## config.mk

```make
export PLATFORM = asap7
export DESIGN_NAME = pc_stack
export DESIGN_NICKNAME = d
export VERILOG_FILES = /design/src/rtl/pc_stack.sv
export SDC_FILE = /design/constraint.sdc
export NUM_CORES = 1
export LEC_CHECK = 0
export BUFFER_PORTS_ARGS = -buffer_cell BUFx4_ASAP7_75t_R
export CAP_MARGIN = 30
export CORE_ASPECT_RATIO = 1.2
export CORE_MARGIN = 2.5
export CORE_UTILIZATION = 45
export CORNER = BC
export CTS_BUF_LIST = BUFx4_ASAP7_75t_R
export DETAILED_ROUTE_END_ITERATION = 12
export PLACE_DENSITY_LB_ADDON = 0.1
export SLEW_MARGIN = 20
export SYNTH_ARGS = -nofsm -noshare
export SYNTH_HDL_FRONTEND = slang
export SYNTH_SLANG_ARGS = --single-unit
```

## constraint.sdc

```tcl
# times in ps, capacitances in fF
create_clock -name clk -period 330 [get_ports clk]
set_clock_uncertainty 10 [all_clocks]
set_input_delay 49.5 -clock clk [delete_from_list [all_inputs] [get_ports clk]]
set_output_delay 49.5 -clock clk [all_outputs]
set_load 5 [all_outputs]
```

## src/rtl/pc_stack.sv

```systemverilog
// -----------------------------------------------------------------------------
// pc_stack
//   Program counter for the CPU fetch path. It supports load, increment and
//   hold, a clock enable (stall), and call/return through an internal
//   return-address stack (RAS). It also has sticky overflow and underflow
//   flags.
//
//   When en==1, exactly one action is taken per edge. The priority order is:
//     load > [rel] > ret > call > inc > hold
//   Lower-priority requests are dropped with no side effects.
//
//   Optional build macro: PC_REL_BRANCH_EN
//     Adds the `rel` input. rel performs out <= out + in, where `in` is
//     treated as two's complement. Its priority sits between load and ret.
//
// Parameters
//   WIDTH : PC / target / stack entry width
//   DEPTH : RAS entries (power of 2, >= 2)
//   CW    : width of `depth` (derived, do not override)
//
// Ports
//   clk     : clock, rising edge
//   reset   : asynchronous reset, active low
//   en      : clock enable (0 = stall, everything holds)
//   inc     : increment request
//   load    : absolute jump to `in`
//   call    : push out+1, jump to `in`
//   ret     : pop return address into out
//   clr_err : synchronous clear of ovf/unf (only while en==1)
//   rel     : relative branch (PC_REL_BRANCH_EN builds only)
//   in      : jump / call / branch target
//   out     : current PC (registered)
//   depth   : number of valid RAS entries, 0..DEPTH
//   ovf     : sticky, a call was made with the stack full
//   unf     : sticky, a return was made with the stack empty
// -----------------------------------------------------------------------------
module pc_stack #(
  parameter int WIDTH = 16,
  parameter int DEPTH = 8,
  parameter int CW    = $clog2(DEPTH + 1)
) (
  input  logic             clk,
  input  logic             reset,
  input  logic             en,
  input  logic             inc,
  input  logic             load,
  input  logic             call,
  input  logic             ret,
  input  logic             clr_err,
`ifdef PC_REL_BRANCH_EN
  input  logic             rel,
`endif
  input  logic [WIDTH-1:0] in,
  output logic [WIDTH-1:0] out,
  output logic [CW-1:0]    depth,
  output logic             ovf,
  output logic             unf
);

  localparam int AW = $clog2(DEPTH);

  logic [WIDTH-1:0] r_pc;
  logic [CW-1:0]    r_depth;
  logic             r_ovf;
  logic             r_unf;
  logic [WIDTH-1:0] r_stack [DEPTH];

  logic             w_rel;
  logic [WIDTH-1:0] w_pc_inc;
  logic [CW-1:0]    w_depth_m1;
  logic             w_full;
  logic             w_empty;
  logic [WIDTH-1:0] w_pc_nxt;
  logic [CW-1:0]    w_depth_nxt;
  logic             w_push;
  logic             w_set_ovf;
  logic             w_set_unf;
  logic [CW-AW-1:0] w_unused_msb;

`ifdef PC_REL_BRANCH_EN
  assign w_rel = rel;
`else
  assign w_rel = 1'b0;
`endif

  assign w_pc_inc   = r_pc + WIDTH'(1);
  assign w_depth_m1 = r_depth - CW'(1);
  assign w_full     = (r_depth == CW'(DEPTH));
  assign w_empty    = (r_depth == '0);

  // The pop index only needs the low AW bits. When depth>0, depth-1 is below
  // DEPTH, so the upper bits of w_depth_m1 are always zero.
  assign w_unused_msb = w_depth_m1[CW-1:AW];

  always_comb begin
    w_pc_nxt    = r_pc;
    w_depth_nxt = r_depth;
    w_push      = 1'b0;
    w_set_ovf   = 1'b0;
    w_set_unf   = 1'b0;
    if (load) begin
      w_pc_nxt = in;
    end else if (w_rel) begin
      w_pc_nxt = r_pc + in;
    end else if (ret) begin
      if (!w_empty) begin
        w_pc_nxt    = r_stack[w_depth_m1[AW-1:0]];
        w_depth_nxt = w_depth_m1;
      end else begin
        w_set_unf = 1'b1;
      end
    end else if (call) begin
      // A call always jumps. Only the push is suppressed when the stack is full.
      w_pc_nxt = in;
      if (!w_full) begin
        w_push      = 1'b1;
        w_depth_nxt = r_depth + CW'(1);
      end else begin
        w_set_ovf = 1'b1;
      end
    end else if (inc) begin
      w_pc_nxt = w_pc_inc;
    end
  end

  always_ff @(posedge clk or negedge reset) begin
    if (!reset) begin
      r_pc    <= '0;
      r_depth <= '0;
      r_ovf   <= 1'b0;
      r_unf   <= 1'b0;
    end else if (en) begin
      r_pc    <= w_pc_nxt;
      r_depth <= w_depth_nxt;
      // If clr_err and a new error occur on the same edge, the set wins.
      r_ovf   <= (r_ovf & ~clr_err) | w_set_ovf;
      r_unf   <= (r_unf & ~clr_err) | w_set_unf;
    end
  end

  // The stack contents are don't-care after reset, so they are left unreset.
  always_ff @(posedge clk) begin
    if (en && w_push) begin
      r_stack[r_depth[AW-1:0]] <= w_pc_inc;
    end
  end

  assign out   = r_pc;
  assign depth = r_depth;
  assign ovf   = r_ovf;
  assign unf   = r_unf;

endmodule

```

==> impl_metrics.tcl, run 1 <==
set metrics [dict create \
    yosysMostFrequentCell "DFFHQNx1" \
    synthArstFlopShare 0.147 \
    diodes 0 \
    rsz0062_at_grt "no" \
    grtUsageTotal 0.0721 \
    drtAntennaViolNets 0 \
    cts_setup_buffers 0 \
    drv_cap 0 \
    p_leak_nw 72.7 \
    clock-sinks 150 \
    grt_pass1_vias 6939 \
    regArea_um2 45.7 \
    cts_buffer_depth 2 \
    io_pins 46 \
    post-route-drc-count 0 \
    n_fill_cell 1229 \
    hp-class "in -> reg" \
    crit_type "reg -> out" \
    cts_htree_levels 4 \
    root_buffer "BUFx4" \
    start_kind "flip-flop" \
    netlist_top_cells_count "128 x DFFHQNx1, 112 x AO21x1, 85 x NAND2x1" \
    portBuffers 45 \
    cts_resized 0 \
    synthTopCellsByArea "DFFHQNx1 34%, AO21x1 9.0%, DFFASRHQNx1 7.6%, NAND2x1 6.8%, NOR2x1 5.8%" \
    fin_crit_sh 0.924 \
    clk_latency_ps 57 \
    period_needed_ps 305 \
    grt_pass1_wl_um 3890 \
    grt_max_degree 39 \
    core_um2 237 \
    yosysSeqAreaShare 0.418 \
    hold_buffers 4 \
    utilization 0.506 \
    cp-startpoint "depth[0]$_DFFE_PN0P_" \
    critPathCaptureType "output pin" \
    via_per_inst 7.45 \
    post_drt_wl_per_cell_um 2.46 \
    slew_violations 0 \
    gr-total-overflow 0 \
    nets 928 \
    die_w_um 19.2 \
    cp.required_ps 271 \
    syn_area_um2 109 \
    worst_pin_slew_ps 98.3 \
    tns_ps 0 \
    hold_viol 0 \
    multiInputGateArea_um2 55.8 \
    start_util 0.462 \
    yosysWarnings 1 \
    worstPathArrival_ps 245 \
    numCtsBuffers 17 \
    die_area_um2 424 \
    area_delta_synth_final_pct 9.63 \
    cts_tree "done" \
    via_count 7760 \
    timing.fmax_ghz 3.28 \
    ys_dominant_reg_cell "DFFHQNx1" \
    status "finished clean" \
    syn_inst 847 \
    power_density_mw_per_mm2 29200 \
    drt-initial-drc-count 199 \
    yosys.area.top_type "DFFHQNx1" \
    gp_congestion 0.556 \
    setup_viol_count_final 0 \
    synth_top_area_share 0.341 \
    die_y_um 22.1 \
    place_hpwl_um 1840 \
    drive_gt1_frac 0.328 \
    avgSynthCellArea_um2 0.129 \
    relSlewSlack 0.693 \
    first_pass_iters 4 \
    r2r-start "depth[1]$_DFFE_PN0P_" \
    rows 62 \
    clkTransAtPathRegs_ps 21 \
    drt_wl_total_um 2560 \
    synth-seq-cells 150 \
    hp-start "in[8]" \
    cp_max_fo 20 \
    synth.distinct_cells 34 \
    ir_worst_vdd_mv 7.33 \
]
[logic make-up after synthesis]
group / Yosys count / share of synthesized area
AOI/OAI and AO/OA: 261 / 0.253
xor gates and xnor gates: 18 / 0.0265
buffers and inverters: 132 / 0.0712
DFF: 150 / 0.418
other: 1 / 0.000400
and+or+nand+nor: 285 / 0.231
[power breakdown]
group / total, mW / switching (mW) / leakage (nW) / internal [mW]
Combinational: 1.65 / 0.798 / 49.7 / 0.856
Sequential: 1.42 / 0.224 / 20.8 / 1.19
Clock: 0.430 / 0.279 / 2.26 / 0.151
Total: 3.50 / 1.30 / 72.7 / 2.20
[worst max-delay path: stages (launching register included)]
cell         delay, ps
DFFASRHQNx1         72
INVx1               60
BUFx3               29
BUFx4               23
[layer usage]
| layer | up-vias | wire (um) | GRT usage |
|---|---|---|---|
| M1 | 2984 | - | - |
| M2 | 4340 | 1110 | 0.177 |
| M3 | 406 | 1210 | 0.142 |
| M4 | 30 | 199 | 0.0165 |
| M5 | 0 | 37 | 0.0138 |
| M6 | 0 | 0 | 0 |
| M7 | - | 0 | 0 |
[final timing paths]
path / to / slack [ps] / cells past startpoint
min in group asynchronous: out[2]$_DFFE_PN0P_ / 7 / 3
hold / removal: out[8]$_DFFE_PN0P_ / 4 / 3
hold reg to reg: out[8]$_DFFE_PN0P_ / 33 / 1
setup / recovery: depth[0] / 25 / 3
max in group asynchronous: out[15]$_DFFE_PN0P_ / 263 / 4
setup reg to reg: out[4]$_DFFE_PN0P_ / 39 / 6
[placed cells by master, fill, tap and decap left out, types with 2 or more instances in the layout]
master       instances
BUFx3               27
TIEHIx1             22
NAND2x1             85
BUFx4               62
INVx6                3
DFFHQNx1           128
AO221x1              8
OR2x2                6
AOI21x1              2
AO21x1             112
AND2x2              51
BUFx2                4
OA211x2             49
NOR2x1              73
OAI22x1              2
INVx1               70
OR4x1               12
XNOR2x2             16
OR3x1               38
AO32x1               7
BUFx6f               3
OA21x2              55
OA33x2               2
INVx3                4
AND4x1               9
OA222x2              8
AO22x1               2
AOI22x1              2
AOI211x1             4
AND3x1               9
INVx2                2
DFFASRHQNx1         22
OAI21x1              7
INVx4                5
[flip-flops by register name, summed over array words and instances, names as in the netlist]
signal and flops:
out 16, r_stack 128, ovf 1, depth 4, unf 1
[stage by stage]
step / total power, mW / area, um2 / hold slack [ps] / setup slack (ps) / instances
2_1_floorplan: 2.83 / 110 / 22.6 / 80.9 / 868
3_3_place_gp: 3.08 / 117 / 32.6 / 46.7 / 1005
3_5_place_dp: 3.09 / 117 / 33.5 / 44.4 / 1005
4_1_cts: 3.51 / 120 / 1.25 / 23.0 / 1041
5_1_grt: 3.61 / 120 / 0.116 / 13.2 / 1041
6_report: 3.50 / 120 / 3.53 / 25.2 / 1041
[final cells by class]
class	instances	area share
Tap cell	124	0.0302
Multi-Input combinational cell	564	0.466
Inverter	70	0.0255
Clock buffer	17	0.0145
Timing Repair Buffer	79	0.0641
Clock inverter	15	0.0108
Sequential cell	150	0.381
Tie cell	22	0.00803
Power figures use the tool's default switching activity.
==> run 2, diff against run 1 <==
- CELL_PAD_IN_SITES_DETAIL_PLACEMENT: unset -> 1
- CELL_PAD_IN_SITES_GLOBAL_PLACEMENT: unset -> 1
==> run 2 against run 1 <==
- final area shrank 0.44%
- critical path depth is the same
- setup slack improved by 24 ps
- critical path type unchanged
- critical endpoint unchanged
- largest cell class unchanged
- highest routed layer unchanged
==> impl_metrics.tcl, run 2 (synthesis results as in run 1) <==
set metrics [dict create \
    fin_crit_sh 0.850 \
    clkTransAtPathRegs_ps 19 \
    mostFrequentLayoutCell "DFFHQNx1" \
    drtAntennaViolNets 0 \
    io_pins 46 \
    totalPowerFinal_mw 3.48 \
    grt_pass1_vias 7291 \
    cts_setup_buffers 0 \
    die_area_um2 424 \
    worstPathArrival_ps 221 \
    nets 926 \
    worst_pin_slew_ps 129 \
    place_hpwl_um 1900 \
    hp-class "in -> reg" \
    cts_tree "done" \
    die_y_um 22.1 \
    combPwrFrac 0.476 \
    sw_frac_of_total 0.370 \
    root_buffer "BUFx4" \
    p_seq_frac 0.407 \
    numCtsBuffers 17 \
    drt-initial-drc-count 127 \
    status "finished clean" \
    period_needed_ps 280 \
    post-route-drc-count 0 \
    slew_violations 0 \
    grt_max_degree 50 \
    cp.required_ps 271 \
    power.internal_mw 2.19 \
    grtUsageTotal 0.0747 \
    drt_wl_total_um 2620 \
    largest_reg_flops 128 \
    crit_slowest_cell "DFFASRHQNx1" \
    start_util 0.462 \
    critPathMaxStageDelay_ps 55 \
    tns_ps 0 \
    gp_congestion 0.554 \
    gr-total-overflow 0 \
    cts_htree_levels 4 \
    cp_max_fo 19 \
    power.share.clock 0.118 \
    rows 62 \
    die_w_um 19.2 \
    final_cell_mix "128 x DFFHQNx1, 112 x AO21x1, 85 x NAND2x1" \
    grt_pass1_wl_um 4040 \
    diodes 0 \
    start_kind "flip-flop" \
    clk_latency_ps 58 \
    rsz0062_at_grt "no" \
    timing.fmax_ghz 3.57 \
    post_drt_wl_per_cell_um 2.52 \
    clock-sinks 150 \
    crit_type "reg -> out" \
    via_count 7712 \
    p_leak_nw 72.0 \
    drv_cap 0 \
    first_pass_iters 3 \
    relSlewSlack 0.598 \
    crit_chain "INVx1 > BUFx3 > BUFx4" \
    core_um2 237 \
    setup_viol_count_final 0 \
    area_delta_synth_final_pct 9.15 \
    via_per_inst 7.42 \
    ir_worst_vdd_mv 8.13 \
    p_switching_mw 1.29 \
    portBuffers 45 \
    cts_buffer_depth 2 \
    power_density_mw_per_mm2 29100 \
    critPathCaptureType "output pin" \
    drive_gt1_frac 0.326 \
    hold_viol 0 \
]
-- run 2: critical path, delay by kind of cell (launching register included) --
family / cells / cell delay, ps
buf+inv: 3 / 105
flops: 1 / 55
-- run 2: what timing repair did --
action                    CTS  global route
hold endpoints to repair   23             0
hold buffers                4             0
resized for setup           0             0
-- run 2: path summary, 6_finish.rpt --
check / from / end / slack, ps / cells after the start
max in group asynchronous: reset / out[9]$_DFFE_PN0P_ / 264 / 4
hold reg to reg: out[8]$_DFFE_PN0P_ / out[8]$_DFFE_PN0P_ / 32 / 1
hold / removal: in[8] / out[8]$_DFFE_PN0P_ / 3 / 3
setup / recovery: depth[0]$_DFFE_PN0P_ / depth[0] / 50 / 3
min in group asynchronous: reset / out[2]$_DFFE_PN0P_ / 8 / 3
setup reg to reg: out[1]$_DFFE_PN0P_ / out[12]$_DFFE_PN0P_ / 51 / 6
-- run 2: power by group through the flow --
stage          combinational [mW]  clock, mW  sequential, mW
2_1_floorplan                1.43          0            1.40
3_3_place_gp                 1.63          0            1.44
3_5_place_dp                 1.65          0            1.44
4_1_cts                      1.66      0.415            1.42
5_1_grt                      1.73      0.435            1.43
6_report                     1.65      0.409            1.41
-- run 2: final cells by class --
cell class                      instances  area [um2]
Tie cell                               22       0.962
Sequential cell                       150        45.7
Timing Repair Buffer                   77        7.33
Clock inverter                         15        1.12
Tap cell                              124        3.62
Multi-Input combinational cell        564        55.8
Inverter                               70        3.06
Fill cell                            1627         118
Clock buffer                           17        1.74
-- run 2: per-stage QoR --
| step | setup WS (ps) | std cells | hold slack (ps) | area [um2] | utilization |
|---|---|---|---|---|---|
| finish | 49.6 | 1039 | 3.31 | 119 | 0.504 |
| global route | 40.9 | 1039 | 0.126 | 119 | 0.504 |
| CTS | 48.3 | 1039 | 1.40 | 119 | 0.504 |
| detailed placement | 53.9 | 1003 | 32.0 | 116 | 0.491 |
| global placement | 57.1 | 1003 | 32.2 | 116 | 0.491 |
| floorplan | 80.9 | 868 | 22.6 | 110 | - |
-- run 2: layer usage --
layer / track usage / wire [um]
M6: 0 / 0
M2: 0.177 / 1130
M4: 0.0178 / 185
M7: 0 / 0
M5: 0.0136 / 32
M3: 0.153 / 1280
==> run 3, diff against run 2 <==
- clock period: 330 -> 254 ps (I/O delays scaled with it)
==> run 3 against run 2 <==
- first-iteration DRC count grew 39%
- clock power increased by 30%
- via count rose by 1.9%
- sequential share of layout area decreased by 1.0 points
- utilization up 1.4 points
- sequential power rose by 29%
- largest cell class unchanged
- largest power group unchanged
- highest routed layer unchanged
==> impl_metrics.tcl, run 3 (synthesis results as in run 1) <==
set metrics [dict create \
    critPathMaxStageDelay_ps 52 \
    root_buffer "BUFx4" \
    cp-startpoint "depth[0]$_DFFE_PN0P_" \
    drv_cap 0 \
    cts_htree_levels 4 \
    r2r-start "depth[0]$_DFFE_PN0P_" \
    rows 62 \
    tns_ps 0 \
    sw_frac_of_total 0.367 \
    portBuffers 45 \
    drive_gt1_frac 0.350 \
    cts_buffer_depth 2 \
    cp_top_family "simple AND/OR/NAND/NOR gates" \
    p_switching_mw 1.69 \
    rsz0062_at_grt "no" \
    cp_max_fo 33 \
    grt_max_degree 34 \
    die_area_um2 424 \
    crit_chain "BUFx6f > AND3x1 > AND4x1 > OR3x1 > BUFx3 > AO221x1 > OA21x2" \
    cts_tree "done" \
    hp-class "in -> reg" \
    dp_slack_ps 9.19 \
    p_leak_nw 75.2 \
    via_count 7861 \
    gp_congestion 0.560 \
    drt_wl_total_um 2670 \
    critPathCaptureType "flip-flop" \
    numCtsBuffers 17 \
    die_w_um 19.2 \
    start_util 0.462 \
    crit_buf_inv 2 \
    cts_resized 0 \
    largest_reg_flops 128 \
    mostFrequentLayoutCell "DFFHQNx1" \
    crit_type "reg -> reg" \
    nets 959 \
    combPwrFrac 0.490 \
    post-route-drc-count 0 \
    power.internal_mw 2.91 \
    status "finished clean" \
    clkTransAtPathRegs_ps 19 \
    ir_worst_vdd_mv 12.0 \
    core_um2 237 \
    drt-initial-drc-count 177 \
    grt_pass1_wl_um 4110 \
    place_hpwl_um 1970 \
    die_y_um 22.1 \
    io_pins 46 \
    grt_pass1_vias 7461 \
    worst_pin_slew_ps 89.8 \
    worstPathArrival_ps 279 \
    power.share.clock 0.115 \
    setup_viol_count_final 0 \
    p_seq_frac 0.395 \
    drtAntennaViolNets 0 \
    crit_slowest_cell "DFFASRHQNx1" \
    slew_violations 0 \
    relSlewSlack 0.719 \
    hp-start "in[8]" \
    diodes 0 \
    first_pass_iters 4 \
    post_drt_wl_per_cell_um 2.49 \
    power_density_mw_per_mm2 37600 \
    area_delta_synth_final_pct 12.1 \
    clock-sinks 150 \
    gr-total-overflow 0 \
    fin_crit_sh 0.967 \
    period_needed_ps 246 \
    n_fill_cell 1624 \
    worst_hold_slack_ps 3.29 \
    layout_setup_ws_ps 8.26 \
    grtUsageTotal 0.0762 \
    final_cell_mix "128 x DFFHQNx1, 112 x AO21x1, 85 x NAND2x1" \
    cp.required_ps 288 \
    start_kind "flip-flop" \
    hold_viol 0 \
    clk_latency_ps 57 \
    timing.fmax_ghz 4.07 \
    via_per_inst 7.33 \
]
==> run 3: cell types whose count changed in the layout (fill, tap and decap cells not counted), sizes merged <==
cell / change
BUF: +33
==> run 3: layer usage <==
layer  GRT usage  up-vias  wire length (um)
M7             0        -                 0
M6             0        0                 0
M5        0.0134        0                28
M4        0.0189       30               175
M3         0.158      321              1320
M2         0.177     4464              1150
M1             -     3046                 -
==> run 3: worst min-delay path, cell delays in order <==
cell and delay [ps]:
BUFx2 11, BUFx4 19, OAI21x1 10, OAI22x1 6
==> run 3: path summary, 6_finish.rpt <==
kind | endpoint | slack, ps | cells past startpoint
worst max-delay path | out[6]$_DFFE_PN0P_ | 8 | 7
worst min-delay path | out[8]$_DFFE_PN0P_ | 3 | 4
worst max register to register | out[6]$_DFFE_PN0P_ | 8 | 7
worst min register to register | r_stack[5][3]$_DFFE_PP_ | 34 | 2
max in group asynchronous | depth[0]$_DFFE_PN0P_ | 205 | 3
min in group asynchronous | out[13]$_DFFE_PN0P_ | 6 | 3
==> run 3: timing repair <==
item | CTS | global route
endpoints found under the setup margin | 0 | 3
endpoints found under the hold margin | 26 | 1
setup buffers | 0 | 1
hold buffers | 8 | 1
==> run 3: per-stage QoR <==
step	cell area, um2	std cells	total power, mW	utilization
global route	123	1072	4.75	0.518
CTS	122	1070	4.61	0.517
detailed placement	119	1030	4.10	0.502
finish	123	1072	4.60	0.518
floorplan	110	868	3.68	-
global placement	119	1030	4.07	0.502
==> run 3: power groups by stage <==
stage	Clock [mW]	Sequential [mW]	Combinational, mW
2_1_floorplan	0	1.82	1.85
3_3_place_gp	0	1.85	2.22
3_5_place_dp	0	1.86	2.24
4_1_cts	0.538	1.82	2.25
5_1_grt	0.563	1.84	2.35
6_report	0.530	1.82	2.25
==> run 3: area by class of cell <==
cell class	count	area, um2	area share
Tap cell	124	3.62	0.0295
Inverter	70	3.06	0.0250
Clock buffer	17	1.74	0.0142
Timing Repair Buffer	110	10.6	0.0866
Tie cell	22	0.962	0.00785
Sequential cell	150	45.7	0.373
Clock inverter	15	1.09	0.00892
Multi-Input combinational cell	564	55.8	0.455
